### config.mk
export PLATFORM = asap7
export DESIGN_NAME = motorb_dense_seq_mac_flat
export DESIGN_NICKNAME = d
export VERILOG_FILES = /design/src/rtl/motorb_dense_seq_mac_if.sv /design/src/rtl/motorb_dense_seq_mac.sv /design/src/flat_wrapper.sv
export SDC_FILE = /design/constraint.sdc
export NUM_CORES = 2
export LEC_CHECK = 0
export ABC_AREA = 1
export BUFFER_PORTS_ARGS = -buffer_cell BUFx4_ASAP7_75t_R
export CORE_MARGIN = 3
export CORE_UTILIZATION = 45
export CORNER = TC
export CTS_CLUSTER_DIAMETER = 40
export CTS_CLUSTER_SIZE = 8
export DETAILED_ROUTE_END_ITERATION = 7
export PLACE_DENSITY_LB_ADDON = 0.1
export SLEW_MARGIN = 20
export SYNTH_ARGS = -nofsm -noshare
export SYNTH_HDL_FRONTEND = slang
export SYNTH_SLANG_ARGS = --single-unit
### constraint.sdc
# times in ps, capacitances in fF
create_clock -name ap_clk -period 4010 [get_ports ap_clk]
set_clock_uncertainty 10 [all_clocks]
set_input_delay 802 -clock ap_clk [delete_from_list [all_inputs] [get_ports ap_clk]]
set_output_delay 802 -clock ap_clk [all_outputs]
set_load 2 [all_outputs]
### src/rtl/motorb_dense_seq_mac_if.sv
// Bundles the ap_* handshake, activation/result vectors and the weight ROM port of the motorB dense layer.
// slave is the layer's view; master is the controller/ROM side that drives start, activations and ROM data.
interface motorb_dense_seq_mac_if #(
  parameter int N_IN  = 9,
  parameter int N_OUT = 9,
  parameter int AW    = 7
);
  logic                  ap_start;
  logic                  ap_idle;
  logic                  ap_ready;
  logic                  ap_done;
  logic [32*N_IN-1:0]    in_data;
  logic [AW-1:0]         rom_addr;
  logic                  rom_ce;
  logic [31:0]           rom_q;
  logic [32*N_OUT-1:0]   ap_return;

  modport slave (
    input  ap_start, in_data, rom_q,
    output ap_idle, ap_ready, ap_done, rom_addr, rom_ce, ap_return
  );

  modport master (
    output ap_start, in_data, rom_q,
    input  ap_idle, ap_ready, ap_done, rom_addr, rom_ce, ap_return
  );
endinterface

### src/rtl/motorb_dense_seq_mac.sv
// Time-multiplexed fully-connected layer: one MAC walks bias+weights from ROM, one neuron after another.
// Optional macro MOTORB_DENSE_SAT_EN saturates each result to 32 bits instead of wrapping.
module motorb_dense_seq_mac #(
  parameter int N_IN  = 9,
  parameter int N_OUT = 9,
  parameter int FRAC  = 24,
  parameter int AW    = 7
) (
  input logic                   ap_clk,
  input logic                   ap_rst,
  motorb_dense_seq_mac_if.slave bus
);

  localparam int T  = N_OUT * (N_IN + 1);
  localparam int IW = $clog2(N_IN + 1);
  localparam int NW = $clog2(N_OUT + 1);

  typedef enum logic [1:0] {S_IDLE, S_RUN, S_DRAIN, S_DONE} state_t;

  state_t                    state_q, state_d;
  logic [AW-1:0]             rom_addr_q, rom_addr_d;
  logic                      rom_ce_q, rom_ce_d;
  logic                      rom_vld_q, rom_vld_d;
  logic [32*N_IN-1:0]        x_lat_q, x_lat_d;
  logic [32*N_IN-1:0]        x_cur_q, x_cur_d;
  logic [IW-1:0]             in_idx_q, in_idx_d;
  logic [NW-1:0]             neu_idx_q, neu_idx_d;
  logic signed [67:0]        acc_q, acc_d;
  logic [32*N_OUT-1:0]       ret_q, ret_d;

  logic                      accept;
  logic signed [63:0]        x_ext;
  logic signed [63:0]        w_ext;
  logic signed [63:0]        prod;
  logic signed [67:0]        bias_ext;
  logic signed [67:0]        sum;
  logic [31:0]               res;
`ifdef MOTORB_DENSE_SAT_EN
  logic signed [67:0]        shifted;
  localparam logic signed [67:0] SAT_MAX = 68'sd2147483647;
  localparam logic signed [67:0] SAT_MIN = -68'sd2147483648;
`endif

  assign accept = (state_q == S_IDLE) && bus.ap_start;

  // Fetch side: one ROM read per RUN cycle, data returns on the following cycle (rom_vld).
  always_comb begin
    state_d    = state_q;
    rom_addr_d = rom_addr_q;
    rom_ce_d   = 1'b0;
    rom_vld_d  = rom_ce_q;
    case (state_q)
      S_IDLE: begin
        if (bus.ap_start) begin
          state_d    = S_RUN;
          rom_ce_d   = 1'b1;
          rom_addr_d = '0;
        end
      end
      S_RUN: begin
        if (rom_addr_q == AW'(T - 1)) begin
          state_d = S_DRAIN;
        end else begin
          rom_ce_d   = 1'b1;
          rom_addr_d = rom_addr_q + AW'(1);
        end
      end
      S_DRAIN: state_d = S_DONE;
      S_DONE:  state_d = S_IDLE;
      default: state_d = S_IDLE;
    endcase
  end

  assign x_ext    = {{32{x_cur_q[31]}}, x_cur_q[31:0]};
  assign w_ext    = {{32{bus.rom_q[31]}}, bus.rom_q};
  assign prod     = x_ext * w_ext;
  assign bias_ext = {{36{bus.rom_q[31]}}, bus.rom_q};
  assign sum      = acc_q + {{4{prod[63]}}, prod};

`ifdef MOTORB_DENSE_SAT_EN
  always_comb begin
    shifted = sum >>> FRAC;
    if (shifted > SAT_MAX) begin
      res = 32'h7FFF_FFFF;
    end else if (shifted < SAT_MIN) begin
      res = 32'h8000_0000;
    end else begin
      res = shifted[31:0];
    end
  end
`else
  assign res = sum[FRAC+31:FRAC];
`endif

  // Accumulate side: in_idx 0 is the bias slot, 1..N_IN the weights; the working copy of the
  // activations is reloaded at each bias and shifted down one word per weight.
  always_comb begin
    x_lat_d   = x_lat_q;
    x_cur_d   = x_cur_q;
    in_idx_d  = in_idx_q;
    neu_idx_d = neu_idx_q;
    acc_d     = acc_q;
    ret_d     = ret_q;
    if (accept) begin
      x_lat_d   = bus.in_data;
      in_idx_d  = '0;
      neu_idx_d = '0;
    end else if (rom_vld_q) begin
      if (in_idx_q == '0) begin
        acc_d    = bias_ext <<< FRAC;
        x_cur_d  = x_lat_q;
        in_idx_d = IW'(1);
      end else begin
        acc_d   = sum;
        x_cur_d = x_cur_q >> 32;
        if (in_idx_q == IW'(N_IN)) begin
          in_idx_d  = '0;
          neu_idx_d = neu_idx_q + NW'(1);
          for (int j = 0; j < N_OUT; j++) begin
            if (neu_idx_q == NW'(j)) begin
              ret_d[32*j +: 32] = res;
            end
          end
        end else begin
          in_idx_d = in_idx_q + IW'(1);
        end
      end
    end
  end

  always_ff @(posedge ap_clk) begin
    if (ap_rst) begin
      state_q    <= S_IDLE;
      rom_addr_q <= '0;
      rom_ce_q   <= 1'b0;
      rom_vld_q  <= 1'b0;
      x_lat_q    <= '0;
      x_cur_q    <= '0;
      in_idx_q   <= '0;
      neu_idx_q  <= '0;
      acc_q      <= '0;
      ret_q      <= '0;
    end else begin
      state_q    <= state_d;
      rom_addr_q <= rom_addr_d;
      rom_ce_q   <= rom_ce_d;
      rom_vld_q  <= rom_vld_d;
      x_lat_q    <= x_lat_d;
      x_cur_q    <= x_cur_d;
      in_idx_q   <= in_idx_d;
      neu_idx_q  <= neu_idx_d;
      acc_q      <= acc_d;
      ret_q      <= ret_d;
    end
  end

  assign bus.ap_idle   = (state_q == S_IDLE);
  assign bus.ap_done   = (state_q == S_DONE);
  assign bus.ap_ready  = (state_q == S_DONE);
  assign bus.rom_addr  = rom_addr_q;
  assign bus.rom_ce    = rom_ce_q;
  assign bus.ap_return = ret_q;

endmodule
### src/flat_wrapper.sv
// flat-port wrapper written by rule: the top's interface ports become plain ports
module motorb_dense_seq_mac_flat 
#(
  parameter int N_IN  = 9,
  parameter int N_OUT = 9,
  parameter int FRAC  = 24,
  parameter int AW    = 7
)
  (ap_clk, ap_rst, bus_ap_start, bus_in_data, bus_rom_q, bus_ap_idle, bus_ap_ready, bus_ap_done, bus_rom_addr, bus_rom_ce, bus_ap_return);
  motorb_dense_seq_mac_if #(.N_IN(N_IN), .N_OUT(N_OUT), .AW(AW)) bus_i ();
  input logic ap_clk;
  input logic ap_rst;
  input wire logic [$bits(bus_i.ap_start)-1:0] bus_ap_start;
  input wire logic [$bits(bus_i.in_data)-1:0] bus_in_data;
  input wire logic [$bits(bus_i.rom_q)-1:0] bus_rom_q;
  output wire logic [$bits(bus_i.ap_idle)-1:0] bus_ap_idle;
  output wire logic [$bits(bus_i.ap_ready)-1:0] bus_ap_ready;
  output wire logic [$bits(bus_i.ap_done)-1:0] bus_ap_done;
  output wire logic [$bits(bus_i.rom_addr)-1:0] bus_rom_addr;
  output wire logic [$bits(bus_i.rom_ce)-1:0] bus_rom_ce;
  output wire logic [$bits(bus_i.ap_return)-1:0] bus_ap_return;
  assign bus_i.ap_start = bus_ap_start;
  assign bus_i.in_data = bus_in_data;
  assign bus_i.rom_q = bus_rom_q;
  assign bus_ap_idle = bus_i.ap_idle;
  assign bus_ap_ready = bus_i.ap_ready;
  assign bus_ap_done = bus_i.ap_done;
  assign bus_rom_addr = bus_i.rom_addr;
  assign bus_rom_ce = bus_i.rom_ce;
  assign bus_ap_return = bus_i.ap_return;
  motorb_dense_seq_mac #(.N_IN(N_IN), .N_OUT(N_OUT), .FRAC(FRAC), .AW(AW)) u_core (.ap_clk(ap_clk), .ap_rst(ap_rst), .bus(bus_i));
endmodule
==> metrics <==
unique cell type count in the Yosys netlist=42; Crit path top cell by count=AO21x1; post-synthesis cell area=0.001157 sq mm; drt first pass iters=4; vias in the first global route=77130; final core utilization=0.5017; syn_nets=11560; io pins=622; Synth area leaders=DFFHQNx1, FAx1, NOR2x1, INVx1, OA21x2; RSZ-0062 raised after global routing=no; Core Box Area=0.002544 sq mm; slew of the pin with the lowest slew margin=271.9 ps; DR vias/cell=7.425; Min Clock Period, post-route=2124 ps; CTS Hold Bufs=0; CTS H-Tree Depth=4; post-synth top area share=0.2367; gr ovfl total=0; Synth area leader=DFFHQNx1; Seq cells post-synth=939; CTS max path bufs=3; worst vdd ir=0.002837 V; Primary FF master, synth=DFFHQNx1; DR vias=83120; synthesis-to-finish area growth=10.31%; final worst-path cycle share=0.5298; Leak=1.225 uW; crit end category=flop; post-synthesis async set-or-reset flop share=0; Post-Layout Cell Count=11200; first-pass GRT wire length=48560 microns; M4 Usage GRT=0.04314; DR WL/cell=2.988 microns; Worst setup SP type=primary input; # DRC=0; worst setup margin=1886 ps; global route hottest layer=M2; Crit Path Max Fanout=30; row count=186; placed insts=11020; status=complete, no violations; CP max stage cell=FAx1; post_cts resized=0; Synth warnings=1; RePlAce Congestion=0.6159; Synth Area per Inst=0.1123 sq um; setup TNS=0 ps; worst rel slew slack=0.1504; Buf/Inv on CP=9; M2 global-route usage=0.2675; HP Class=reg -> reg; pin count of the biggest net entering global routing=143; gr usage total=0.1228; Routed M2 length=11710 microns; ratio of cells with drive above 1 in the final layout=0.2725; Die Footprint=0.003215 sq mm; final WL=33460 microns; maxcap violations=0; proportion of synthesized chip area in sequential cells=0.2367; WS Path Type=in -> reg; CTS tree=done; critical path's top delay family=adder cells; # clock sinks=939; Worst Path Arrival=2207 ps; fmax=0.4707 GHz; max-slew violations=0; clock-pin slew on the worst setup and hold paths=11 ps; Antenna Cells=0; TritonCTS Buffers=135; IO buf count=621; antenna viol nets, final=0; die height=56.70 microns; PD cells=2243 mW/mm^2; Fin. Hold Viols=0; DP Wirelength=25710 microns; Nets=11870; crit-path max cell delay=112 ps; CTS root buf=BUFx16f; initial DRC count=1695; Setup-failing EPs final=0; GR Util M3=0.2555; synthesized instance count=10300; Worst-Skew Late Latency=125 ps; Critical Path RT=4093 ps; dpl ws=1779 ps; post-CTS setup buffers=0; starting density of the core=0.4548; M3 wire len=16600 microns; Die X=56.70 microns; WL M4=3748 microns; filler cell count in the final layout=13580
## stage by stage
stage	power [uW]	hold slack (ps)	cell area (sq um)
2_1_floorplan	2017	43.24	1157
3_3_place_gp	2359	53.55	1205
3_5_place_dp	2373	53.91	1206
4_1_cts	2864	48.74	1274
5_1_grt	2961	53.79	1276
6_report	2862	53.23	1276
## worst paths after layout
path	slack [ps]	from	cells past startpoint	to
max	1886	bus_rom_q[6]	37	u_core.acc_q[47]
min reg2reg	53	u_core.x_cur_q[263]	3	u_core.x_cur_q[231]
max reg2reg	2531	u_core.x_cur_q[24]	36	u_core.acc_q[43]
min	53	u_core.x_cur_q[263]	3	u_core.x_cur_q[231]
## state kept, by name, indices dropped and copies added, names as in the netlist
signal and flops:
u_core.rom_vld_q 1, u_core.bus.rom_ce 1, u_core.in_idx_q 4, u_core.bus.rom_addr 7
u_core.state_q 2, u_core.x_cur_q 288, u_core.acc_q 56, u_core.x_lat_q 288
u_core.neu_idx_q 4, u_core.bus.ap_return 288
## cells by family after synthesis
family	count (synthesis)	share of synthesized area
adders and majority gates	949	0.1666
AOI/OAI and AO/OA	2516	0.2290
and+or+nand+nor	2367	0.1855
buffers and inverters	3200	0.1362
xor gates and xnor gates	332	0.04602
DFF	939	0.2367
## cells in the final DEF, fill, tap and decap left out, drive strengths merged, types with 23 or more instances in the layout
cell,instances
AND2,240
AND3,49
AO21,555
AOI21,359
AOI221,33
BUF,896
DFFHQN,939
FA,935
INV,2622
NAND2,646
NAND3,48
NOR2,1334
NOR3,23
OA21,1070
OA211,264
OAI21,206
XNOR2,30
XOR2,302
## cell usage after synthesis (30+ instances only)
library cell,instances
AND2x2,238
FAx1,935
INVx1,2603
BUFx2,573
NAND3x1,45
NAND2x1,627
NOR2x1,1324
OA21x2,1070
AOI21x1,359
XNOR2x2,30
DFFHQNx1,939
OA211x2,264
XOR2x2,302
OAI21x1,206
AOI221x1,33
AO21x1,554
AND3x1,48
## report_power, final
part / switching [uW] / total (uW) / internal (uW)
combinational: 1400 / 2060 / 654
clock: 144 / 489 / 345
sequential: 10.1 / 316 / 306
total: 1560 / 2860 / 1310
## area by class of cell
| class | count | area, sq um | share of cell area |
|---|---|---|---|
| Multi-Input combinational cell | 6164 | 725.5 | 0.5685 |
| Tap cell | 560 | 16.33 | 0.01280 |
| Timing Repair Buffer | 748 | 77.92 | 0.06105 |
| Clock buffer | 148 | 59.88 | 0.04692 |
| Inverter | 2620 | 115.1 | 0.09021 |
| Clock inverter | 16 | 7.567 | 0.005929 |
| Sequential cell | 939 | 273.9 | 0.2146 |
## layer usage
metal	vias to the layer above	part of all wire
M5	18	0.040
M1	29540	-
M6	4	0.00096
M2	47830	0.35
M4	777	0.11
M7	-	0.00054
M3	4951	0.50
## worst min-delay path, stage by stage, from the launching register on
cell and delay (ps):
DFFHQNx1 47, INVx1 12, NAND2x1 14, AOI221x1 15
Power figures use the tool's default switching activity.
